This design was run with a modified .lib file in place of the original IHP SG13G2 PDK's. Gate delays, capacitances and power were changed (see the excerpt below), so these are not the results of the original IHP SG13G2. The PDK's .lef, .gds and wire RC files are unchanged.

[src/rtl/acq_event_dispatcher_if.sv]
// rtl/acq_event_dispatcher_if.sv - event FIFO pop and readout request/ack/done handshake bundle
interface acq_event_dispatcher_if;
  logic        evt_valid;
  logic [31:0] evt_data;
  logic        evt_ready;
  logic        readout_req;
  logic [2:0]  readout_type;
  logic [23:0] readout_num;
  logic        readout_ack;
  logic        readout_done;

  modport master (
    input  evt_valid, evt_data, readout_ack, readout_done,
    output evt_ready, readout_req, readout_type, readout_num
  );

  modport slave (
    output evt_valid, evt_data, readout_ack, readout_done,
    input  evt_ready, readout_req, readout_type, readout_num
  );
endinterface

[src/rtl/acq_event_dispatcher.sv]
// rtl/acq_event_dispatcher.sv - pops acquisition events, checks format/sequence, issues one readout per event
// Optional trigger-type filter (type_mask/drop_count) enabled by ACQ_DISPATCH_TYPE_FILTER_EN.
module acq_event_dispatcher #(
  parameter logic [23:0] TIMEOUT_CYCLES = 24'd4000000,
  parameter int unsigned TNUM_W         = 24
) (
  input  logic                          clk,
  input  logic                          reset_n,
  acq_event_dispatcher_if.master        bus,
  input  logic                          clear_errors,
`ifdef ACQ_DISPATCH_TYPE_FILTER_EN
  input  logic [7:0]                    type_mask,
  output logic [15:0]                   drop_count,
`endif
  output logic                          busy,
  output logic                          seq_err,
  output logic                          fmt_err,
  output logic                          timeout_err,
  output logic [31:0]                   evt_count,
  output logic [15:0]                   skip_count,
  output logic [3:0]                    state
);

  typedef enum logic [3:0] {
    S_IDLE    = 4'b0001,
    S_CHECK   = 4'b0010,
    S_REQUEST = 4'b0100,
    S_WAIT    = 4'b1000
  } state_e;

  state_e              state_q, state_d;
  logic [31:0]         word_q, word_d;
  logic [2:0]          type_q, type_d;
  logic [TNUM_W-1:0]   num_q, num_d;
  logic                exp_valid_q, exp_valid_d;
  logic [TNUM_W-1:0]   exp_num_q, exp_num_d;
  logic                seq_err_q, seq_err_d;
  logic                fmt_err_q, fmt_err_d;
  logic                timeout_err_q, timeout_err_d;
  logic [31:0]         evt_count_q, evt_count_d;
  logic [15:0]         skip_count_q, skip_count_d;
  logic [23:0]         tmo_cnt_q, tmo_cnt_d;
`ifdef ACQ_DISPATCH_TYPE_FILTER_EN
  logic [15:0]         drop_count_q, drop_count_d;
`endif

  logic                fmt_bad;
  logic                seq_bad;
  logic [2:0]          type_w;
  logic [TNUM_W-1:0]   num_w;

  assign fmt_bad = |word_q[31:27];
  assign type_w  = word_q[26:24];
  assign num_w   = word_q[TNUM_W-1:0];
  assign seq_bad = exp_valid_q && (num_w != exp_num_q);

  always_comb begin
    state_d       = state_q;
    word_d        = word_q;
    type_d        = type_q;
    num_d         = num_q;
    exp_valid_d   = exp_valid_q;
    exp_num_d     = exp_num_q;
    evt_count_d   = evt_count_q;
    tmo_cnt_d     = tmo_cnt_q;
    // Clear is applied first so an error raised in the same cycle overrides it.
    seq_err_d     = clear_errors ? 1'b0  : seq_err_q;
    fmt_err_d     = clear_errors ? 1'b0  : fmt_err_q;
    timeout_err_d = clear_errors ? 1'b0  : timeout_err_q;
    skip_count_d  = clear_errors ? 16'd0 : skip_count_q;
`ifdef ACQ_DISPATCH_TYPE_FILTER_EN
    drop_count_d  = clear_errors ? 16'd0 : drop_count_q;
`endif

    case (state_q)
      S_IDLE: begin
        if (bus.evt_valid) begin
          word_d  = bus.evt_data;
          state_d = S_CHECK;
        end
      end

      S_CHECK: begin
        if (fmt_bad) begin
          fmt_err_d = 1'b1;
          state_d   = S_IDLE;
        end else begin
          if (seq_bad) begin
            seq_err_d = 1'b1;
            if (skip_count_d != 16'hFFFF) skip_count_d = skip_count_d + 16'd1;
          end
          exp_num_d   = num_w + TNUM_W'(1);
          exp_valid_d = 1'b1;
`ifdef ACQ_DISPATCH_TYPE_FILTER_EN
          if (!type_mask[type_w]) begin
            if (drop_count_d != 16'hFFFF) drop_count_d = drop_count_d + 16'd1;
            state_d = S_IDLE;
          end else begin
            type_d  = type_w;
            num_d   = num_w;
            state_d = S_REQUEST;
          end
`else
          type_d  = type_w;
          num_d   = num_w;
          state_d = S_REQUEST;
`endif
        end
      end

      S_REQUEST: begin
        // readout_done is deliberately not looked at until the request is acked.
        if (bus.readout_ack) begin
          evt_count_d = evt_count_q + 32'd1;
          tmo_cnt_d   = 24'd0;
          state_d     = S_WAIT;
        end
      end

      S_WAIT: begin
        if (bus.readout_done) begin
          state_d = S_IDLE;
        end else if (tmo_cnt_q == TIMEOUT_CYCLES - 24'd1) begin
          timeout_err_d = 1'b1;
          state_d       = S_IDLE;
        end else begin
          tmo_cnt_d = tmo_cnt_q + 24'd1;
        end
      end

      default: state_d = S_IDLE;
    endcase
  end

  always_ff @(posedge clk or negedge reset_n) begin
    if (!reset_n) begin
      state_q       <= S_IDLE;
      word_q        <= 32'd0;
      type_q        <= 3'd0;
      num_q         <= '0;
      exp_valid_q   <= 1'b0;
      exp_num_q     <= '0;
      seq_err_q     <= 1'b0;
      fmt_err_q     <= 1'b0;
      timeout_err_q <= 1'b0;
      evt_count_q   <= 32'd0;
      skip_count_q  <= 16'd0;
      tmo_cnt_q     <= 24'd0;
`ifdef ACQ_DISPATCH_TYPE_FILTER_EN
      drop_count_q  <= 16'd0;
`endif
    end else begin
      state_q       <= state_d;
      word_q        <= word_d;
      type_q        <= type_d;
      num_q         <= num_d;
      exp_valid_q   <= exp_valid_d;
      exp_num_q     <= exp_num_d;
      seq_err_q     <= seq_err_d;
      fmt_err_q     <= fmt_err_d;
      timeout_err_q <= timeout_err_d;
      evt_count_q   <= evt_count_d;
      skip_count_q  <= skip_count_d;
      tmo_cnt_q     <= tmo_cnt_d;
`ifdef ACQ_DISPATCH_TYPE_FILTER_EN
      drop_count_q  <= drop_count_d;
`endif
    end
  end

  // Request is a decode of the state flop, so it drops as soon as reset lands.
  assign bus.evt_ready    = (state_q == S_IDLE);
  assign bus.readout_req  = (state_q == S_REQUEST);
  assign bus.readout_type = type_q;
  assign bus.readout_num  = num_q;

  assign busy        = (state_q != S_IDLE);
  assign state       = state_q;
  assign seq_err     = seq_err_q;
  assign fmt_err     = fmt_err_q;
  assign timeout_err = timeout_err_q;
  assign evt_count   = evt_count_q;
  assign skip_count  = skip_count_q;
`ifdef ACQ_DISPATCH_TYPE_FILTER_EN
  assign drop_count  = drop_count_q;
`endif

endmodule

[src/flat_wrapper.sv]
// flat-port wrapper written by rule: the top's interface ports become plain ports
module acq_event_dispatcher_flat 
#(
  parameter logic [23:0] TIMEOUT_CYCLES = 24'd4000000,
  parameter int unsigned TNUM_W         = 24
)
  (clk, reset_n, clear_errors, busy, seq_err, fmt_err, timeout_err, evt_count, skip_count, state, bus_evt_valid, bus_evt_data, bus_readout_ack, bus_readout_done, bus_evt_ready, bus_readout_req, bus_readout_type, bus_readout_num);
  acq_event_dispatcher_if bus_i ();
  input  logic clk;
  input  logic reset_n;
  input  logic clear_errors;
  output logic busy;
  output logic seq_err;
  output logic fmt_err;
  output logic timeout_err;
  output logic [31:0] evt_count;
  output logic [15:0] skip_count;
  output logic [3:0] state;
  input wire logic [$bits(bus_i.evt_valid)-1:0] bus_evt_valid;
  input wire logic [$bits(bus_i.evt_data)-1:0] bus_evt_data;
  input wire logic [$bits(bus_i.readout_ack)-1:0] bus_readout_ack;
  input wire logic [$bits(bus_i.readout_done)-1:0] bus_readout_done;
  output wire logic [$bits(bus_i.evt_ready)-1:0] bus_evt_ready;
  output wire logic [$bits(bus_i.readout_req)-1:0] bus_readout_req;
  output wire logic [$bits(bus_i.readout_type)-1:0] bus_readout_type;
  output wire logic [$bits(bus_i.readout_num)-1:0] bus_readout_num;
  assign bus_i.evt_valid = bus_evt_valid;
  assign bus_i.evt_data = bus_evt_data;
  assign bus_i.readout_ack = bus_readout_ack;
  assign bus_i.readout_done = bus_readout_done;
  assign bus_evt_ready = bus_i.evt_ready;
  assign bus_readout_req = bus_i.readout_req;
  assign bus_readout_type = bus_i.readout_type;
  assign bus_readout_num = bus_i.readout_num;
  acq_event_dispatcher #(.TIMEOUT_CYCLES(TIMEOUT_CYCLES), .TNUM_W(TNUM_W)) u_core (.clk(clk), .reset_n(reset_n), .bus(bus_i), .clear_errors(clear_errors), .busy(busy), .seq_err(seq_err), .fmt_err(fmt_err), .timeout_err(timeout_err), .evt_count(evt_count), .skip_count(skip_count), .state(state));
endmodule
[config.mk]
export PLATFORM = ihp-sg13g2
export DESIGN_NAME = acq_event_dispatcher_flat
export DESIGN_NICKNAME = d
export VERILOG_FILES = /design/src/rtl/acq_event_dispatcher_if.sv /design/src/rtl/acq_event_dispatcher.sv /design/src/flat_wrapper.sv
export SDC_FILE = /design/constraint.sdc
export NUM_CORES = 1
export LEC_CHECK = 0
export ABC_AREA = 1
export BUFFER_PORTS_ARGS = -buffer_cell sg13g2_buf_2
export CAP_MARGIN = 10
export CORE_MARGIN = 20
export CORE_UTILIZATION = 55
export CTS_CLUSTER_SIZE = 6
export DETAILED_ROUTE_END_ITERATION = 12
export HOLD_SLACK_MARGIN = 0.12
export LIB_FILES = /design/modified/sg13g2_stdcell_typ_1p20V_25C.lib
export PLACE_DENSITY = 0.83
export SLEW_MARGIN = 25
export SYNTH_ARGS = -nofsm -noshare
export SYNTH_HDL_FRONTEND = slang
export SYNTH_SLANG_ARGS = --single-unit
[constraint.sdc]
create_clock -name clk -period 3.8 [get_ports clk]
set_input_delay 0.19 -clock clk [delete_from_list [all_inputs] [get_ports clk]]
set_output_delay 0.19 -clock clk [all_outputs]
set_load 0.01 [all_outputs]
[ihp-sg13g2_excerpts/config.mk]
# From ihp-sg13g2/config.mk (excerpt)
# The design's config.mk overrides what is set with ?=.
export DONT_USE_CELLS += \
sg13g2_lgcp_1 \
sg13g2_sighold \
sg13g2_slgcp_1 \
sg13g2_dfrbp_2
export IO_PLACER_V ?= Metal2
export IO_PLACER_H ?= Metal3
export MIN_ROUTING_LAYER    ?= Metal2
export MAX_ROUTING_LAYER    ?= Metal5
[ihp-sg13g2_excerpts/tech.lef]
# From ihp-sg13g2/lef/sg13g2_tech.lef (excerpt)
LAYER Metal2
  TYPE ROUTING ;
  DIRECTION VERTICAL ;
  PITCH 0.48 ;
  WIDTH 0.20 ;
END Metal2
LAYER Metal3
  TYPE ROUTING ;
  DIRECTION HORIZONTAL ;
  PITCH 0.42 ;
  WIDTH 0.20 ;
END Metal3
LAYER Metal4
  TYPE ROUTING ;
  DIRECTION VERTICAL ;
  PITCH 0.48 ;
  WIDTH 0.20 ;
END Metal4
LAYER Metal5
  TYPE ROUTING ;
  DIRECTION HORIZONTAL ;
  PITCH 0.42 ;
  WIDTH 0.20 ;
END Metal5
# From ihp-sg13g2/lef/sg13g2_stdcell.lef (excerpt)
SITE CoreSite
  CLASS CORE ;
  SIZE 0.48 BY 3.78 ;
END CoreSite
[ihp-sg13g2_excerpts/setRC.tcl]
# From ihp-sg13g2/setRC.tcl (excerpt)
# Resistance in kohm and capacitance in pF, per um of wire. Final timing uses extracted values instead.
set_layer_rc -layer Metal2 -resistance 2.53519E-03 -capacitance 1.69121E-04
set_layer_rc -layer Metal3 -resistance 1.54329E-03 -capacitance 1.82832E-04
set_layer_rc -layer Metal4 -resistance 6.31424E-04 -capacitance 1.66454E-04
set_layer_rc -layer Metal5 -resistance 6.84051E-04 -capacitance 8.57431E-05
set_wire_rc -signal -resistance 2.07259E-03 -capacitance 1.73072E-04
set_wire_rc -clock -resistance 2.48603E-03 -capacitance 1.44812E-04
[ihp-sg13g2_excerpts/modified/cells.lib]
/* modified .lib: these are not the original PDK's values */
/* Excerpt of the modified library that the flow read. It holds, for a selection of cell families,
   the type with the most total area after synthesis of run 1. It also covers part of the worst
   setup path after layout of run 1. Delay tables are given for some arcs of that path, cut to the
   rows and columns near its slews and loads. Where several tables fit an arc's edges, the slowest
   sets its delay; tables that set no delay on this path are left out. Further tables are examples,
   with their first few index points only. Everything else is left out. */
/* /design/modified/sg13g2_stdcell_typ_1p20V_25C.lib (modified) */
library (sg13g2_stdcell_typ_1p20V_25C) {
  delay_model : table_lookup;
  capacitive_load_unit (1,pf);
  leakage_power_unit : "1pW";
  time_unit : "1ns";
  voltage_unit : "1V";
  nom_voltage : 1.2;
  power_lut_template (POWER_7x7ds1) {
    variable_1 : input_transition_time;
    variable_2 : total_output_net_capacitance;
  }
  lu_table_template (TIMING_DELAY_7x7ds1) {
    variable_1 : input_net_transition;
    variable_2 : total_output_net_capacitance;
  }
  power_lut_template (passive_POWER_7x1ds1) {
    variable_1 : input_transition_time;
  }
  cell (sg13g2_a21oi_1) {
    area : 9.072;
    cell_leakage_power : 196.9;
    pin (Y) {
      direction : "output";
      function : "!((A1*A2)+B1)";
      timing () {
        related_pin : "A1";
        timing_sense : negative_unate;
        timing_type : combinational;
        cell_rise (TIMING_DELAY_7x7ds1) {
          index_1 ("0.0186, 0.0966");
          index_2 ("0.001, 0.0234");
          values ( \
            "0.0886603, 0.337749", \
            "0.137304, 0.399096" \
          );
        }
      }
    }
    pin (A1) {
      direction : "input";
      capacitance : 0.00262211;
    }
    pin (A2) {
      direction : "input";
      capacitance : 0.00265306;
    }
    pin (B1) {
      direction : "input";
      capacitance : 0.00250411;
    }
  }
  cell (sg13g2_and3_1) {
    area : 12.7008;
    cell_leakage_power : 221.46;
    pin (X) {
      direction : "output";
      function : "(A*B*C)";
      timing () {
        related_pin : "B";
        timing_sense : positive_unate;
        timing_type : combinational;
        cell_rise (TIMING_DELAY_7x7ds1) {
          index_1 ("0.174, 0.3294");
          index_2 ("0.001, 0.0234, 0.039");
          values ( \
            "0.154082, 0.232713, 0.277396", \
            "0.188392, 0.270167, 0.314749" \
          );
        }
      }
    }
    pin (A) {
      direction : "input";
      capacitance : 0.00240893;
    }
    pin (B) {
      direction : "input";
      capacitance : 0.00238869;
    }
    pin (C) {
      direction : "input";
      capacitance : 0.00239636;
    }
  }
  cell (sg13g2_buf_8) {
    area : 23.5872;
    cell_leakage_power : 1094.45;
    pin (X) {
      direction : "output";
      function : "A";
      timing () {
        related_pin : "A";
        timing_sense : positive_unate;
        timing_type : combinational;
        cell_rise (TIMING_DELAY_7x7ds1) {
          index_1 ("0.3294, 0.6408");
          index_2 ("0.001, 0.1872");
          values ( \
            "0.233843, 0.356116", \
            "0.308384, 0.445182" \
          );
        }
      }
    }
    pin (A) {
      direction : "input";
      capacitance : 0.00856578;
    }
  }
  cell (sg13g2_dfrbpq_1) {
    area : 48.9888;
    cell_leakage_power : 474.78;
    pin (Q) {
      direction : "output";
      function : "IQ";
      timing () {
        related_pin : "CLK";
        timing_sense : non_unate;
        timing_type : rising_edge;
        cell_fall (TIMING_DELAY_7x7ds1) {
          index_1 ("0.0186, 0.0966, 0.174");
          index_2 ("0.001, 0.0234, 0.039");
          values ( \
            "0.175885, 0.238395, 0.277853", \
            "0.218759, 0.281412, 0.321027", \
            "0.247582, 0.310202, 0.349774" \
          );
        }
      }
    }
    pin (CLK) {
      direction : "input";
      capacitance : 0.0025758;
      internal_power () {
        rise_power (passive_POWER_7x1ds1) {
          index_1 ("0.0186, 0.0966, 0.174");
          values ( \
            "0.00894791, 0.00863501, 0.00865639" \
          );
        }
      }
    }
    pin (D) {
      direction : "input";
      capacitance : 0.00132025;
    }
    pin (RESET_B) {
      direction : "input";
      capacitance : 0.00473059;
    }
    ff (IQ,IQN) {
      clear : "RESET_B'";
      clocked_on : "CLK";
      next_state : "D";
    }
  }
  cell (sg13g2_inv_1) {
    area : 5.4432;
    cell_leakage_power : 81.2741;
    pin (Y) {
      direction : "output";
      function : "!(A)";
      timing () {
        related_pin : "A";
        timing_sense : negative_unate;
        timing_type : combinational;
        cell_rise (TIMING_DELAY_7x7ds1) {
          index_1 ("0.0186, 0.0966");
          index_2 ("0.001, 0.0234, 0.039");
          values ( \
            "0.0269398, 0.111215, 0.167859", \
            "0.0521818, 0.166866, 0.225768" \
          );
        }
      }
    }
    pin (A) {
      direction : "input";
      capacitance : 0.0028101;
    }
  }
  cell (sg13g2_mux2_1) {
    area : 18.144;
    cell_leakage_power : 293.143;
    pin (X) {
      direction : "output";
      function : "(!S*A0)+(S*A1)";
      timing () {
        related_pin : "A0";
        timing_sense : positive_unate;
        timing_type : combinational;
        cell_rise (TIMING_DELAY_7x7ds1) {
          index_1 ("0.0186, 0.0966");
          index_2 ("0.001, 0.0234, 0.039");
          values ( \
            "0.120532, 0.228273, 0.295996", \
            "0.174713, 0.282962, 0.350832" \
          );
        }
      }
    }
    pin (A0) {
      direction : "input";
      capacitance : 0.00358691;
    }
    pin (A1) {
      direction : "input";
      capacitance : 0.00372115;
    }
    pin (S) {
      direction : "input";
      capacitance : 0.0065149;
    }
  }
  cell (sg13g2_nand2_1) {
    area : 7.2576;
    cell_leakage_power : 129.181;
    pin (Y) {
      direction : "output";
      function : "!(A*B)";
      timing () {
        related_pin : "A";
        timing_sense : negative_unate;
        timing_type : combinational;
        cell_fall (TIMING_DELAY_7x7ds1) {
          index_1 ("0.0966, 0.174");
          index_2 ("0.001, 0.0234");
          values ( \
            "0.0852192, 0.266614", \
            "0.105894, 0.323929" \
          );
        }
      }
      internal_power () {
        related_pin : "B";
        rise_power (POWER_7x7ds1) {
          index_1 ("0.0186, 0.0966, 0.174");
          index_2 ("0.001, 0.0234");
          values ( \
            "0.00163043, 0.00175375", \
            "0.00150292, 0.00163996", \
            "0.00160016, 0.00158842" \
          );
        }
      }
    }
    pin (A) {
      direction : "input";
      capacitance : 0.00279935;
    }
    pin (B) {
      direction : "input";
      capacitance : 0.00288878;
    }
  }
  cell (sg13g2_nor2_1) {
    area : 7.2576;
    cell_leakage_power : 91.2159;
    pin (Y) {
      direction : "output";
      function : "!(A+B)";
    }
    pin (A) {
      direction : "input";
      capacitance : 0.00386166;
    }
    pin (B) {
      direction : "input";
      capacitance : 0.00370721;
    }
  }
  cell (sg13g2_nor4_1) {
    area : 10.8864;
    pin (Y) {
      direction : "output";
      function : "!(A+B+C+D)";
      timing () {
        related_pin : "D";
        timing_sense : negative_unate;
        timing_type : combinational;
        cell_rise (TIMING_DELAY_7x7ds1) {
          index_1 ("0.174, 0.3294, 0.6408");
          index_2 ("0.001, 0.0234");
          values ( \
            "0.198495, 0.680343", \
            "0.246056, 0.780116", \
            "0.314824, 0.958013" \
          );
        }
      }
    }
    pin (A) {
      direction : "input";
      capacitance : 0.00379317;
    }
    pin (B) {
      direction : "input";
      capacitance : 0.00381381;
    }
    pin (C) {
      direction : "input";
      capacitance : 0.00377486;
    }
    pin (D) {
      direction : "input";
      capacitance : 0.00359739;
    }
  }
  cell (sg13g2_o21ai_1) {
    area : 9.072;
    cell_leakage_power : 162.099;
    pin (Y) {
      direction : "output";
      function : "!((A1+A2)*B1)";
      timing () {
        related_pin : "B1";
        timing_sense : negative_unate;
        timing_type : combinational;
        when : "(!A1 * A2)";
        cell_rise (TIMING_DELAY_7x7ds1) {
          index_1 ("0.0186, 0.0966, 0.174");
          index_2 ("0.001, 0.0234");
          values ( \
            "0.032502, 0.12879", \
            "0.0619901, 0.182597", \
            "0.0775153, 0.227478" \
          );
        }
      }
      internal_power () {
        related_pin : "B1";
        rise_power (POWER_7x7ds1) {
          index_1 ("0.0186, 0.0966");
          index_2 ("0.001, 0.0234");
          values ( \
            "0.00122556, 0.00159721", \
            "0.00111457, 0.0014264" \
          );
        }
      }
    }
    pin (A1) {
      direction : "input";
      capacitance : 0.0032704;
    }
    pin (A2) {
      direction : "input";
      capacitance : 0.00324038;
    }
    pin (B1) {
      direction : "input";
      capacitance : 0.00311334;
    }
  }
  cell (sg13g2_or2_1) {
    area : 9.072;
    cell_leakage_power : 135.576;
    pin (X) {
      direction : "output";
      function : "(A+B)";
      timing () {
        related_pin : "A";
        timing_sense : positive_unate;
        timing_type : combinational;
        cell_rise (TIMING_DELAY_7x7ds1) {
          index_1 ("0.0186, 0.0966, 0.174");
          index_2 ("0.001, 0.0234");
          values ( \
            "0.0670764, 0.145586", \
            "0.111301, 0.190433", \
            "0.139821, 0.219988" \
          );
        }
      }
    }
    pin (A) {
      direction : "input";
      capacitance : 0.00261688;
    }
    pin (B) {
      direction : "input";
      capacitance : 0.00243495;
    }
  }
  cell (sg13g2_xor2_1) {
    area : 14.5152;
    cell_leakage_power : 236.566;
    pin (X) {
      direction : "output";
      function : "(A^B)";
      timing () {
        related_pin : "A";
        timing_sense : non_unate;
        timing_type : combinational;
        cell_rise (TIMING_DELAY_7x7ds1) {
          index_1 ("0.0186, 0.0966");
          index_2 ("0.001, 0.0234, 0.039");
          values ( \
            "0.0822167, 0.266934, 0.393446", \
            "0.122275, 0.313274, 0.440198" \
          );
        }
      }
    }
    pin (A) {
      direction : "input";
      capacitance : 0.00591763;
    }
    pin (B) {
      direction : "input";
      capacitance : 0.00528968;
    }
  }
}
Results with the modified .lib:
[After elaboration in Yosys (flattened, before gate mapping)]
Index checks and enable logic that the tools add are counted.
Storage, ports and cells
  register bits: 163
  output and inout port bits: 85
  logic and storage cells: 64
Cells by class
  $add $sub $neg: 4
  equal/unequal tests: 13
  muxes and demuxes: 26
  bitwise operators: 1
  reduce and logical (&&, ||, !) cells: 8
Operator list (number)
  two-way mux 16 bit: 5
  two-way mux 24 bit: 3
  adder 24 x 1 -> 24 bit, second input constant: 2
  one-hot mux 24 bit (2 select lines): 1
  adder 32 x 1 -> 32 bit, second input constant: 1
  == test 24 x 22 -> 1 bit, second input constant: 1
  inequality test 24 bit: 1
  adder 16 x 1 -> 16 bit, second input constant: 1
  two-way mux 4 bit: 4
  inequality test 16 bit, second input constant: 1
  one-hot mux 4 bit (4 select lines): 1
  two-way mux 1 bit: 11
  inequality test 2 bit, second input constant: 4
  AND reduction 2 bit: 3
  OR reduction 5 bit: 1
  == test 4 x 1 -> 1 bit, second input constant: 1
  == test 4 x 2 -> 1 bit, second input constant: 1
  == test 4 x 3 -> 1 bit, second input constant: 1
  == test 4 bit, second input constant: 1
  inequality test 4 x 1 -> 1 bit, second input constant: 1
  AND reduction 4 bit: 1
  two-way mux 3 bit: 1
  inequality test 3 x 2 -> 1 bit, second input constant: 1
  AND reduction 3 bit: 1
  other kinds (3): 3

[Depth between registers and ports, before layout]
Gate-level depths: netlist of run 1.
  depth after elaboration: 6
  mapped depth: 22
  mapped depth without buffers: 13

[Worst setup path after synthesis of run 1]
No wires, ideal clock.
  kind: register -> register
  start: register u_core.state_q[3], in the netlist u_core.state[3]
  end: register u_core.evt_count_q[28], in the netlist u_core.evt_count[28]
  setup time: 149 ps
  data arrival time: 2855 ps
  data required time: 3651 ps
  slack: 797 ps
  stages on the path, launching flop included: 23
  cells stage by stage: dfrbpq_1 -> inv_2 -> and2_1 -> and3_2 -> buf_8 -> and3_2 -> buf_8 -> and4_1 -> buf_8 -> and3_2 -> buf_8 -> and3_2 -> buf_8 -> and3_2 -> buf_8 -> and3_2 -> buf_8 -> and3_2 -> buf_8 -> and3_2 -> buf_8 -> and3_1 -> xnor2_1
On the way
  cells in the longest elaborated chain, start to end: 2
RTL lines
  from (decl): RTL line acq_event_dispatcher.sv:31  | state_e state_q, state_d;
  from (signal assigned): RTL line acq_event_dispatcher.sv:153  | state_q <= state_d;
  == test 4 x 3 -> 1 bit: RTL line acq_event_dispatcher.sv:75  | case (state_q)
  AND reduction 2 bit (no source line)
  to (signal assigned): RTL line acq_event_dispatcher.sv:162  | evt_count_q <= evt_count_d;
  to (decl): RTL line acq_event_dispatcher.sv:40  | logic [31:0] evt_count_q, evt_count_d;
Every way passes these cells.
A chain may end at the register's enable or synchronous reset.

[Use of the excerpt's cells after synthesis of run 1]
Cells by type
  dfrbpq_1: number 163, area of all instances 7985.2 um^2
  o21ai_1: number 108, area of all instances 979.8 um^2
  nand2_1: number 113, area of all instances 820.1 um^2
  inv_1: number 92, area of all instances 500.8 um^2
  nor2_1: number 63, area of all instances 457.2 um^2
  xor2_1: number 30, area of all instances 435.5 um^2
  and3_1: number 28, area of all instances 355.6 um^2
  a21oi_1: number 29, area of all instances 263.1 um^2
  buf_8: number 9, area of all instances 212.3 um^2
  nor4_1: number 7, area of all instances 76.2 um^2
  mux2_1: number 4, area of all instances 72.6 um^2
  or2_1: number 2, area of all instances 18.1 um^2
  other types (18): number 182, area of all instances 1879.6 um^2
  all cells: number 830, area of all instances 14056.0 um^2

[Slew, load and delay along the final worst setup path of run 1]
Extracted parasitics: loads include the wires, and delays are computed at the effective capacitance, not at the whole load.
Launch
  kind: register -> register
  clock arrival at the launching flip-flop: 0.6023 ns
Arcs
  dfrbpq_1: timing arc CLK -> Q, edge in and out rise -> fall, wire delay to the input 0.0000 ns, input slew 0.0366 ns, load capacitance 0.0204 pF, cell delay 0.2397 ns, output arrival 0.8420 ns
  nor2_1: timing arc B -> Y, edge in and out fall -> rise, wire delay to the input 0.0001 ns, input slew 0.0799 ns, load capacitance 0.0052 pF, cell delay 0.1380 ns, output arrival 0.9802 ns
  nand3_1: timing arc A -> Y, edge in and out rise -> fall, wire delay to the input 0.0001 ns, input slew 0.1200 ns, load capacitance 0.0098 pF, cell delay 0.2166 ns, output arrival 1.1968 ns
  nor4_1: timing arc D -> Y, edge in and out fall -> rise, wire delay to the input 0.0002 ns, input slew 0.1828 ns, load capacitance 0.0033 pF, cell delay 0.2506 ns, output arrival 1.4476 ns
  and3_1: timing arc B -> X, edge in and out rise -> rise, wire delay to the input 0.0000 ns, input slew 0.2398 ns, load capacitance 0.0127 pF, cell delay 0.2104 ns, output arrival 1.6580 ns
  o21ai_1: timing arc A2 -> Y, edge in and out rise -> fall, wire delay to the input 0.0001 ns, input slew 0.0725 ns, load capacitance 0.0085 pF, cell delay 0.1112 ns, output arrival 1.7693 ns
  nor2_1: timing arc B -> Y, edge in and out fall -> rise, wire delay to the input 0.0001 ns, input slew 0.0906 ns, load capacitance 0.0405 pF, cell delay 0.5170 ns, output arrival 2.2863 ns
  buf_8: timing arc A -> X, edge in and out rise -> rise, wire delay to the input 0.0008 ns, input slew 0.6172 ns, load capacitance 0.0546 pF, cell delay 0.3414 ns, output arrival 2.6285 ns
  buf_1: timing arc A -> X, edge in and out rise -> rise, wire delay to the input 0.0003 ns, input slew 0.0924 ns, load capacitance 0.0363 pF, cell delay 0.2787 ns, output arrival 2.9076 ns
  buf_1: timing arc A -> X, edge in and out rise -> rise, wire delay to the input 0.0004 ns, input slew 0.2332 ns, load capacitance 0.0149 pF, cell delay 0.2387 ns, output arrival 3.1467 ns
  nand2_1: timing arc A -> Y, edge in and out rise -> fall, wire delay to the input 0.0001 ns, input slew 0.1102 ns, load capacitance 0.0058 pF, cell delay 0.1287 ns, output arrival 3.2755 ns
  o21ai_1: timing arc B1 -> Y, edge in and out fall -> rise, wire delay to the input 0.0000 ns, input slew 0.0939 ns, load capacitance 0.0024 pF, cell delay 0.0684 ns, output arrival 3.3439 ns
End of the path
  data arrival time: 3.3439 ns
  data required time: 4.2480 ns
  slack: 0.9041 ns

Results with the modified .lib:
==> impl_results.md, run 1 <==
- DR vias: 6408
- Top delay family on crit path: simple AND/OR/NAND/NOR gates
- Synth area leaders: dfrbpq_1 57%, o21ai_1 7.0%, nand2_1 5.8%
- Worst path bufs/invs: 3
- Reg area: 7985 um^2
- Max-slew violations: 0
- Clock transition at path regs: 40 ps
- I/O Buffers: 122
- Diode count: 0
- Max stage delay cell, worst path: nor2_1
- I/O pin cnt: 123
- Cell Chain, Critical Path: nor2_1, nand3_1, nor4_1, and3_1, o21ai_1, nor2_1, buf_8, buf_1, buf_1, nand2_1, o21ai_1
- Initial antenna violation count: 0
- Dominant cell type by area after synthesis: dfrbpq_1
- # fillers: 1049
- Clk root buf: buf_8
- Violated checks: max-fanout violations
- Drt first pass iters: 4
- Leak pwr: 888.7 nW
- Worst R2R End: u_core.word_q[13]$_DFFE_PN0P_
- Min-delay worst type: flop to flop
- Wire length of the first global-routing pass: 42.98 mm
- Slew @ Worst Pin: 617.2 ps
- R2R cell count: 11
- # clock sinks: 163
- Post-DP HPWL: 19.94 mm
- Sequential share of the synthesized area: 56.81%
- Hold Crit Endpoint: u_core.evt_count[31]$_DFFE_PN0P_
- GRT Total Usage: 9.286%
- Die width: 199.9 um
- Total Power: 0.005226 W
- Outcome: finished with violations
- Largest net degree at the start of global routing: 17
- Initial Utilization: 56.91%
- CP startpoint kind: flop
- Synth Net Count: 868
- Area Overhead vs Synth: 23.51%
- Crit. End Element: flop
- CP arrival: 3340 ps
- Post-synthesis cell area: 14060 um^2
- Critical path type: flop to flop
- Max incr delay on CP: 520 ps
- Worst-Skew Late Latency: 610 ps
- Cells after synthesis: 830
- WL per Instance: 25.75 um
- Max-fanout violation count: 1
- Core region area: 24700 um^2
- Fmax achieved: 0.3453 GHz
- DR vias/cell: 6.006
- Syn. warnings: 1
- Chip Height: 199.9 um
- Hold WS: 352.2 ps
- CTS tree: done
- Power Dens Cells: 301.0 nW/um^2
- H-tree depth: 5
- Drt first-iter violations: 279
- Post-synth top area share: 56.81%
- Hold path depth: 1
- Min Tclk post-route: 2896 ps
- Tapcells: 0
- Vias in the first global route: 6437
- Worst vdd ir: 5.781 mV
- Total die area: 39950 um^2
- Routed wire length: 27.48 mm
- Post-route ant nets: 0
- Netlist cell types: 30
- Worst r2r src: u_core.tmo_cnt_q[13]$_DFFE_PN0P_
- #FFs+latches synth: 163
- Drt drc: 0
- CTS buffer count: 49
- Max-Slew Margin vs Limit: 75.39%
- R2R Setup Slk: 900 ps
- Ys flop type: dfrbpq_1
- Mean Syn Cell Area: 16.94 um^2
- Max FO, Critical Path: 8
- Ratio of cells with drive above 1 in the final layout: 18.37%
- # resized after CTS: 0
- Period utilization: 76.21%
- # setup viols final: 0
- Multi-input logic area: 5104 um^2
- Overflow after GRT: 0
- RSZ-0062 raised after global routing: false
- Maximum buffer depth of the clock tree: 3
- Final Skew: 7.730 ps
- TNS Setup: 0 ps
- Worst hold path startpoint: u_core.evt_count[31]$_DFFE_PN0P_
- Fin. Hold Viols: 0
- Max_cap viols: 0
- FP Rows: 41
- Final Wtd Congestion: 0.5374
- Critical path required time: 4250 ps
- Nets@finish: 1104
-- worst max path at each step --
| stage | startpoint | end | slack, ps | cells past startpoint |
|---|---|---|---|---|
| global route | u_core.tmo_cnt_q[13]$_DFFE_PN0P_ | u_core.word_q[13]$_DFFE_PN0P_ | 600 | 11 |
| detailed placement | clear_errors | u_core.skip_count[3]$_DFF_PN0_ | 980 | 13 |
| CTS | u_core.tmo_cnt_q[13]$_DFFE_PN0P_ | u_core.word_q[13]$_DFFE_PN0P_ | 940 | 11 |
| floorplan | u_core.state[3]$_DFFE_PN0P_ | u_core.evt_count[28]$_DFFE_PN0P_ | 800 | 22 |
| global placement | clear_errors | u_core.skip_count[3]$_DFF_PN0_ | 1030 | 13 |
| finish | u_core.tmo_cnt_q[13]$_DFFE_PN0P_ | u_core.word_q[13]$_DFFE_PN0P_ | 900 | 11 |
-- state kept, by name, indices dropped and copies added, names as in the netlist --
name                     cells
u_core.bus.readout_num      24
u_core.bus.readout_type      3
u_core.evt_count            32
u_core.exp_num_q            24
u_core.exp_valid_q           1
u_core.fmt_err               1
u_core.seq_err               1
u_core.skip_count           16
u_core.state                 4
u_core.timeout_err           1
u_core.tmo_cnt_q            24
u_core.word_q               32
-- cell type report --
| cell class | count | area share, % |
|---|---|---|
| flip-flops and latches | 163 | 46.00 |
| multi-input cells | 532 | 29.40 |
| repair buffers | 225 | 12.77 |
| clock buffers | 52 | 8.821 |
| inverters | 95 | 3.010 |
-- kinds of logic after synthesis --
| group | count (synthesis) | share of synthesized area [%] |
|---|---|---|
| DFF | 163 | 56.81 |
| muxes | 4 | 0.5163 |
| xor gates and xnor gates | 58 | 5.989 |
| AOI/OAI and AO/OA | 146 | 9.629 |
| and+or+nand+nor | 324 | 20.18 |
| buffers and inverters | 135 | 6.880 |
-- Yosys cell counts, types with 15 or more instances --
master and instances:
o21ai_1 108, inv_1 92, nor2_1 63, nor3_1 15
xor2_1 30, buf_1 27, a21oi_1 29, dfrbpq_1 163
nand2_1 113, and2_1 32, nand3_1 19, and3_1 28
xnor2_1 28
-- through the flow --
step | cell area, um^2 | cells | setup slack (ps) | util (%)
floorplan | 14060 | 830 | 796.7 | -
detailed placement | 15220 | 978 | 982.4 | 61.64
finish | 17360 | 1067 | 904.1 | 70.29
global route | 17360 | 1067 | 595.4 | 70.29
global placement | 15220 | 978 | 1027 | 61.64
CTS | 17360 | 1067 | 944.4 | 70.29
-- cell usage in the layout (no fill, tap or decap) --
| cell | Yosys | final |
|---|---|---|
| a21o_1 | 5 | 5 |
| a21oi_1 | 29 | 29 |
| a221oi_1 | 1 | 1 |
| a22oi_1 | 3 | 3 |
| and2_1 | 32 | 32 |
| and3_1 | 28 | 28 |
| and3_2 | 9 | 9 |
| and4_1 | 8 | 8 |
| buf_1 | 27 | 59 |
| buf_16 | 0 | 16 |
| buf_2 | 4 | 131 |
| buf_8 | 9 | 34 |
| dfrbpq_1 | 163 | 163 |
| dlygate4sd3_1 | 0 | 37 |
| inv_1 | 92 | 92 |
| inv_2 | 3 | 3 |
| mux2_1 | 4 | 4 |
| nand2_1 | 113 | 113 |
| nand2_2 | 1 | 1 |
| nand2b_1 | 7 | 7 |
| nand3_1 | 19 | 19 |
| nand3b_1 | 1 | 1 |
| nand4_1 | 9 | 9 |
| nor2_1 | 63 | 63 |
| nor2_2 | 2 | 2 |
| nor2b_1 | 8 | 8 |
| nor3_1 | 15 | 15 |
| nor4_1 | 7 | 7 |
| o21ai_1 | 108 | 108 |
| or2_1 | 2 | 2 |
| xnor2_1 | 28 | 28 |
| xor2_1 | 30 | 30 |
-- where the power goes --
group	internal, W	switching [W]
clock	0.00121	0.000547
sequential	0.00236	0.000211
combinational	0.000385	0.000517
-- per-layer routing --
metal	vias up	GRT usage (%)	wire, um
Metal5	-	0	0
Metal4	0	0.2015	899
Metal3	158	14.03	11600
Metal2	2950	24.06	14980
Metal1	3300	-	-
-- timing repair --
| item | 4_1_cts | 5_1_grt |
|---|---|---|
| hold buffers | 37 | 0 |
| hold endpoints to repair | 45 | 0 |
| setup buffers | 0 | 0 |
No activity file was read; power rests on OpenSTA's default activity.
==> inputs of run 2 (changes only) <==
--- a/config.mk
+++ b/config.mk
@@ -5,11 +5,11 @@
 export SDC_FILE = /design/constraint.sdc
 export NUM_CORES = 1
 export LEC_CHECK = 0
-export ABC_AREA = 1
+export ABC_AREA = 0
 export BUFFER_PORTS_ARGS = -buffer_cell sg13g2_buf_2
 export CAP_MARGIN = 10
 export CORE_MARGIN = 20
-export CORE_UTILIZATION = 55
+export CORE_UTILIZATION = 52
 export CTS_CLUSTER_SIZE = 6
 export DETAILED_ROUTE_END_ITERATION = 12
 export HOLD_SLACK_MARGIN = 0.12
==> constraint.sdc (replaced) <==
create_clock -name clk -period 2.6 [get_ports clk]
set_input_delay 0.13 -clock clk [delete_from_list [all_inputs] [get_ports clk]]
set_output_delay 0.13 -clock clk [all_outputs]
set_load 0.01 [all_outputs]
Results with the modified .lib:
==> run 2 against run 1 <==
Compared with the run above:
- the flow still finishes with violations (max-fanout violations)
- area after synthesis rose by 0.80%
- critical path depth fell by 4
- largest power group unchanged
- design area rose by 1.8%
- clock skew rose by 7.1 ps
- clock power rose by 45%
- global-route usage fell by 0.74 points
- power rose by 31%
==> impl_results.md, run 2 <==
- Largest family of logic cells by synthesized area: simple AND/OR/NAND/NOR gates (unchanged)
- Total die area: 42050 um^2 (was 39950 um^2)
- Worst vdd ir: 8.864 mV (was 5.781 mV)
- CTS buffer count: 49 (unchanged)
- Dominant cell type by area after synthesis: dfrbpq_1 (unchanged)
- Clk root buf: buf_8 (unchanged)
- Initial Utilization: 54.21% (was 56.91%)
- # setup viols final: 0 (unchanged)
- Hold WS: 337.8 ps (was 352.2 ps)
- Initial antenna violation count: 0 (unchanged)
- Most frequent cells in the layout: 162 x dfrbpq_1, 132 x buf_2, 82 x buf_1 (was 163 x dfrbpq_1, 131 x buf_2, 113 x nand2_1)
- Post-synthesis cell area: 14170 um^2 (was 14060 um^2)
- Max FO, Critical Path: 6 (was 8)
- Worst path bufs/invs: 2 (was 3)
- Critical path type: flop to flop (unchanged)
- Drt first-iter violations: 315 (was 279)
- Drt first pass iters: 5 (was 4)
- Reg area: 7987 um^2 (was 7985 um^2)
- R2R Setup Slk: 150 ps (was 900 ps)
- Post-DP HPWL: 19.55 mm (was 19.94 mm)
- Metal3 WL post-DR: 12.28 mm (was 11.60 mm)
- Worst-Skew Late Latency: 610 ps (about the same)
- Power Dens Cells: 387.3 nW/um^2 (was 301.0 nW/um^2)
- Maximum buffer depth of the clock tree: 3 (unchanged)
- Fmax achieved: 0.4084 GHz (was 0.3453 GHz)
- Top delay family on crit path: simple AND/OR/NAND/NOR gates (unchanged)
- Ratio of cells with drive above 1 in the final layout: 20.39% (was 18.37%)
- Metal2 Wirelength: 14.25 mm (was 14.98 mm)
- DR vias/cell: 6.119 (was 6.006)
- Largest net degree at the start of global routing: 17 (unchanged)
- Final Skew: 14.83 ps (was 7.730 ps)
- #FFs+latches synth: 163 (unchanged)
- Outcome: finished with violations (unchanged)
- GRT Total Usage: 8.546% (was 9.286%)
- Max incr delay on CP: 450 ps (was 520 ps)
- CTS tree: done (unchanged)
- Diode count: 0 (unchanged)
- Period utilization: 94.18% (was 76.21%)
- Max-fanout violation count: 1 (unchanged)
- Wire length of the first global-routing pass: 41.63 mm (was 42.98 mm)
- Chip Height: 205.1 um (was 199.9 um)
- Sequential share of the synthesized area: 56.36% (was 56.81%)
- CP startpoint kind: flop (unchanged)
- Syn. warnings: 1 (unchanged)
- CP arrival: 2910 ps (was 3340 ps)
- Most frequent cell after synthesis: dfrbpq_1 (unchanged)
- Post-route cell area: 17680 um^2 (was 17360 um^2)
- Routed wire length: 27.11 mm (was 27.48 mm)
- # clock sinks: 163 (unchanged)
- Pre-CTS WS: -80.95 ps (was 982.4 ps)
- Final Core Density: 67.63% (was 70.29%)
- Simple-gate share of the synthesized area: 16.28% (was 20.18%)
- Violated checks: max-fanout violations (unchanged)
- Leak pwr: 1004 nW (was 888.7 nW)
- WL per Instance: 27.92 um (was 25.75 um)
- Fin. Hold Viols: 0 (unchanged)
- Tapcells: 0 (unchanged)
- Multiplexer area fraction after synthesis: 8.068% (was 0.5163%)
- Post-synth top area share: 56.36% (was 56.81%)
- Compound-gate portion of the synthesized area: 4.905% (was 9.629%)
- Synth area leaders: dfrbpq_1 56%, mux2_1 8.1%, xnor2_1 7.4% (was dfrbpq_1 57%, o21ai_1 7.0%, nand2_1 5.8%)
- I/O Buffers: 122 (unchanged)
- Area Overhead vs Synth: 24.77% (was 23.51%)
- Synth cell count leaders: 163 x dfrbpq_1, 72 x xnor2_1, 63 x mux2_1 (was 163 x dfrbpq_1, 113 x nand2_1, 108 x o21ai_1)
- Final worst slack: 151.4 ps (was 904.1 ps)
- Crit. End Element: flop (unchanged)
- Drt drc: 0 (unchanged)
- Max layer used: Metal4 (unchanged)
- H-tree depth: 5 (unchanged)
- Slew @ Worst Pin: 603.3 ps (was 617.2 ps)
- Max_cap viols: 0 (unchanged)
- Critical path required time: 3070 ps (was 4250 ps)
- Overflow after GRT: 0 (unchanged)
- Nets@finish: 1008 (was 1104)
- I/O pin cnt: 123 (unchanged)
- Multi-input logic area: 5621 um^2 (was 5104 um^2)
- Vias in the first global route: 6114 (was 6437)
- Clock transition at path regs: 40 ps (about the same)
- FP Rows: 42 (was 41)
- Min Tclk post-route: 2449 ps (was 2896 ps)
- Commonest non-fill, non-tap cell in the layout: dfrbpq_1 (unchanged)
- Core region area: 26140 um^2 (was 24700 um^2)
- Cells after synthesis: 722 (was 830)
- Max-slew violations: 0 (unchanged)
- Mean Syn Cell Area: 19.62 um^2 (was 16.94 um^2)
- DR vias: 5942 (was 6408)
- Total Power: 0.006847 W (was 0.005226 W)
- Synth Net Count: 760 (was 868)
- Post-route ant nets: 0 (unchanged)
- Ys flop type: dfrbpq_1 (unchanged)
- Final Wtd Congestion: 0.5439 (was 0.5374)
- Post-synthesis xor/xnor area fraction: 10.35% (was 5.989%)
- Max-Slew Margin vs Limit: 75.94% (was 75.39%)
- Cell Chain, Critical Path: xnor2_1, nand4_1, nor4_2, a21oi_2, buf_2, buf_1, mux2_1 (was nor2_1, nand3_1, nor4_1, and3_1, o21ai_1, nor2_1, buf_8, buf_1, buf_1, nand2_1, o21ai_1)
- Max stage delay cell, worst path: nor4_2 (was nor2_1)
- Min-delay worst type: primary input to flop (was flop to flop)
- # fillers: 1139 (was 1049)
- Wire length on Metal4: 590 um (was 899 um)
- Dpl cell area: 15480 um^2 (was 15220 um^2)
- Die width: 205.1 um (was 199.9 um)
- Netlist cell types: 33 (was 30)
[run 2: changes by cell type after synthesis, moves of 26 or more]
cell / change
xnor2_1: +44
nand2_1: -53
inv_1: -71
o21ai_1: -83
mux2_1: +59
and3_1: -26
[run 2: layout make-up]
class / instances / share of cell area, %
Timing Repair Buffer: 250 / 13.67
Sequential cell: 163 / 45.18
Multi-Input combinational cell: 484 / 31.80
Clock buffer: 52 / 8.663
Inverter: 22 / 0.6877
[run 2: path summary, 6_finish.rpt]
check	startpoint	end	depth (start not counted)
max	u_core.word_q[21]$_DFFE_PN0P_	u_core.skip_count[0]$_DFF_PN0_	7
min	bus_readout_ack	u_core.state[2]$_DFFE_PN0P_	3
max reg2reg	u_core.word_q[21]$_DFFE_PN0P_	u_core.skip_count[0]$_DFF_PN0_	7
min reg2reg	u_core.evt_count[31]$_DFFE_PN0P_	u_core.evt_count[31]$_DFFE_PN0P_	1
max in group asynchronous	reset_n	u_core.exp_num_q[2]$_DFFE_PN0P_	4
min in group asynchronous	reset_n	u_core.evt_count[5]$_DFFE_PN0P_	3
[run 2: power by group]
part           switching [W]  internal [W]
combinational       0.000365      0.000411
clock               0.000794       0.00177
sequential          0.000285       0.00323
[run 2: worst reg2reg max path: cells and delay by family (launching register included)]
kind,cells,stage delay [ps]
simple gates,2,760
compound gates,1,390
flops,1,300
buf+inv,2,390
xor+xnor,1,240
mux,1,240
[run 2: layer usage]
metal   vias to the layer above  track usage [%]
Metal1                     3093                -
Metal2                     2731            20.83
Metal3                      118            14.08
Metal4                        0                0
Metal5                        -                0
[run 2: cell families (layout without fill, tap and decap cells)]
group	after synthesis	in the layout
AND/OR/NAND/NOR	248	248
flip-flops	163	163
XOR/XNOR	101	101
buffers and inverters	75	324
AO/OA/AOI/OAI	72	72
multiplexers	63	63
[run 2: metrics by stage]
step	TNS (ps)	instances
2_1_floorplan	0	722
3_3_place_gp	0	877
3_5_place_dp	-197.5	877
4_1_cts	0	966
5_1_grt	-0.7401	971
6_report	0	971
[run 2: timing repair]
action	in CTS	in global routing
setup endpoints to repair	6	11
hold buffers	37	0
cloned	0	0
resized for setup	1	4
setup buffers	0	5
hold endpoints to repair	52	0
pin swaps	0	7
==> inputs of run 3 (changes only) <==
--- a/config.mk
+++ b/config.mk
@@ -14,6 +14,7 @@
 export DETAILED_ROUTE_END_ITERATION = 12
 export HOLD_SLACK_MARGIN = 0.12
 export LIB_FILES = /design/modified/sg13g2_stdcell_typ_1p20V_25C.lib
+export MAX_ROUTING_LAYER = Metal4
 export PLACE_DENSITY = 0.83
 export SLEW_MARGIN = 25
 export SYNTH_ARGS = -nofsm -noshare
==> constraint.sdc (replaced) <==
create_clock -name clk -period 2.6 [get_ports clk]
set_input_delay 0.65 -clock clk [delete_from_list [all_inputs] [get_ports clk]]
set_output_delay 0.65 -clock clk [all_outputs]
set_load 0.01 [all_outputs]
Results with the modified .lib:
==> run 3 against run 2 <==
Compared with the run above:
- the run still ends with max-fanout violations unresolved
- utilization decreased by 1.8 points
- non-clock buffer count decreased by 22
- clock skew shrank 1.1 ps
- power is 0.57% lower
- die area did not move
- setup slack gained 23 ps
- design area down 2.6%
- via count shrank 3.6%
- routed wire length fell by 4.9%
- sequential cell count is the same
- critical path type unchanged
- critical endpoint is now u_core.skip_count[14]$_DFF_PN0_
- largest cell class unchanged
==> impl_results.md, run 3 (synthesis gave the netlist of run 2 again) <==
- Hold WS: 329.4 ps (was 337.8 ps)
- I/O Buffers: 122 (unchanged)
- Max FO, Critical Path: 7 (was 6)
- Final Core Density: 65.88% (was 67.63%)
- Final Wtd Congestion: 0.6885 (was 0.5439)
- Multi-input logic area: 5625 um^2 (was 5621 um^2)
- TNS Setup: 0 ps (unchanged)
- Overflow after GRT: 0 (unchanged)
- Most frequent cells in the layout: 160 x dfrbpq_1, 131 x buf_2, 95 x buf_1 (was 162 x dfrbpq_1, 132 x buf_2, 82 x buf_1)
- Commonest non-fill, non-tap cell in the layout: dfrbpq_1 (unchanged)
- Wire length on Metal4: 452 um (was 590 um)
- Metal3 usage: 13.70% (was 14.08%)
- Fmax achieved: 0.4122 GHz (was 0.4084 GHz)
- Max-Slew Margin vs Limit: 81.37% (was 75.94%)
- Most used routing layer: Metal2 (unchanged)
- Drt first pass iters: 4 (was 5)
- Drt first-iter violations: 283 (was 315)
- Chip Height: 205.1 um (unchanged)
- # setup viols final: 0 (unchanged)
- Max-slew violations: 0 (unchanged)
- Violated checks: max-fanout violations (unchanged)
- Diode count: 0 (unchanged)
- Largest net degree at the start of global routing: 17 (unchanged)
- Slew @ Worst Pin: 467.2 ps (was 603.3 ps)
- Initial Utilization: 54.21% (unchanged)
- GRT Total Usage: 11.38% (was 8.546%)
- Min Tclk post-route: 2426 ps (was 2449 ps)
- DR vias: 5728 (was 5942)
- Worst-Skew Late Latency: 610 ps (about the same)
- CP startpoint kind: flop (unchanged)
- Initial antenna violation count: 0 (unchanged)
- Maximum buffer depth of the clock tree: 3 (unchanged)
- Post-DP HPWL: 19.74 mm (was 19.55 mm)
- Clock transition at path regs: 40 ps (about the same)
- Reg area: 7991 um^2 (was 7987 um^2)
- Metal2 Wirelength: 13.44 mm (was 14.25 mm)
- Clk root buf: buf_8 (unchanged)
- Vias in the first global route: 6013 (was 6114)
- Drt drc: 0 (unchanged)
- # fillers: 1204 (was 1139)
- Total die area: 42050 um^2 (unchanged)
- WL per Instance: 27.18 um (was 27.92 um)
- Leak pwr: 1021 nW (was 1004 nW)
- Crit. End Element: flop (unchanged)
- Wire length of the first global-routing pass: 40.24 mm (was 41.63 mm)
- Post-route ant nets: 0 (unchanged)
- Metal3 WL post-DR: 11.91 mm (was 12.28 mm)
- Tapcells: 0 (unchanged)
- DR vias/cell: 6.036 (was 6.119)
- Dpl cell area: 15640 um^2 (was 15480 um^2)
- Critical path type: flop to flop (unchanged)
- Nets@finish: 986 (was 1008)
- Power Dens Cells: 395.4 nW/um^2 (was 387.3 nW/um^2)
- Worst vdd ir: 4.499 mV (was 8.864 mV)
- Metal4 usage: 0.03151% (was 0%)
- Period utilization: 93.30% (was 94.18%)
- Post-route cell area: 17220 um^2 (was 17680 um^2)
- Die width: 205.1 um (unchanged)
- Max_cap viols: 0 (unchanged)
- Fin. Hold Viols: 0 (unchanged)
- Ratio of cells with drive above 1 in the final layout: 21.39% (was 20.39%)
- R2R Setup Slk: 170 ps (was 150 ps)
- FP Rows: 42 (unchanged)
- I/O pin cnt: 123 (unchanged)
- CTS hold repair buffers: 0 (was 37)
- Routed wire length: 25.80 mm (was 27.11 mm)
- Final Skew: 13.69 ps (was 14.83 ps)
- CP arrival: 2830 ps (was 2910 ps)
- # clock sinks: 163 (unchanged)
- Area Overhead vs Synth: 21.53% (was 24.77%)
- Outcome: finished with violations (unchanged)
- H-tree depth: 5 (unchanged)
- Critical path required time: 3010 ps (was 3070 ps)
- CTS tree: done (unchanged)
- GR Util Metal2: 19.75% (was 20.83%)
- CTS buffer count: 49 (unchanged)
- Core region area: 26140 um^2 (unchanged)
- Max-fanout violation count: 1 (unchanged)
- Min-delay worst type: primary input to flop (unchanged)
## run 3: path summary, 6_finish.rpt
kind / depth (start not counted) / end / start
max: 9 / u_core.skip_count[14]$_DFF_PN0_ / u_core.word_q[30]$_DFFE_PN0P_
min: 2 / u_core.word_q[28]$_DFFE_PN0P_ / bus_evt_data[28]
max reg2reg: 9 / u_core.skip_count[14]$_DFF_PN0_ / u_core.word_q[30]$_DFFE_PN0P_
min reg2reg: 1 / u_core.evt_count[9]$_DFFE_PN0P_ / u_core.evt_count[9]$_DFFE_PN0P_
max in group asynchronous: 4 / u_core.bus.readout_num[7]$_DFFE_PN0P_ / reset_n
min in group asynchronous: 2 / u_core.bus.readout_num[13]$_DFFE_PN0P_ / reset_n
## run 3: final cells by class
class / count / share of cell area [%]
Sequential cell: 163 / 46.41
Multi-Input combinational cell: 484 / 32.67
Timing Repair Buffer: 228 / 11.33
Clock buffer: 52 / 8.894
Inverter: 22 / 0.7060
## run 3: critical path, stage by stage (launching register included)
cell	delay, ps
dfrbpq_1	220
or4_1	310
nor4_2	370
buf_8	250
nand2_1	110
a21oi_2	240
buf_8	210
buf_1	150
nand2_2	80
a221oi_1	290
## run 3: repair_timing
item                       4_1_cts  5_1_grt
setup buffers                    0        4
pin swaps                        0       10
resized for setup                1        5
setup endpoints to repair        8       21
## run 3: power by group
group	switching (W)	total (W)	internal (W)
registers	0.000266	0.00349	0.00323
logic	0.000370	0.000762	0.000392
clock network	0.000787	0.00255	0.00177
## run 3: layer usage
metal	up-vias	share of wire [%]
Metal5	-	0
Metal4	0	1.8
Metal3	101	46
Metal2	2585	52
Metal1	3042	-
## run 3: per-stage QoR
stage	cells	setup slack (ps)	total power (W)
after floorplan	722	7.006	0.003980
after CTS	945	16.49	0.006835
after global routing	949	-29.45	0.007073
after detailed placement	893	-122.9	0.004282
final	949	174.1	0.006809
after global placement	892	-20.78	0.004247
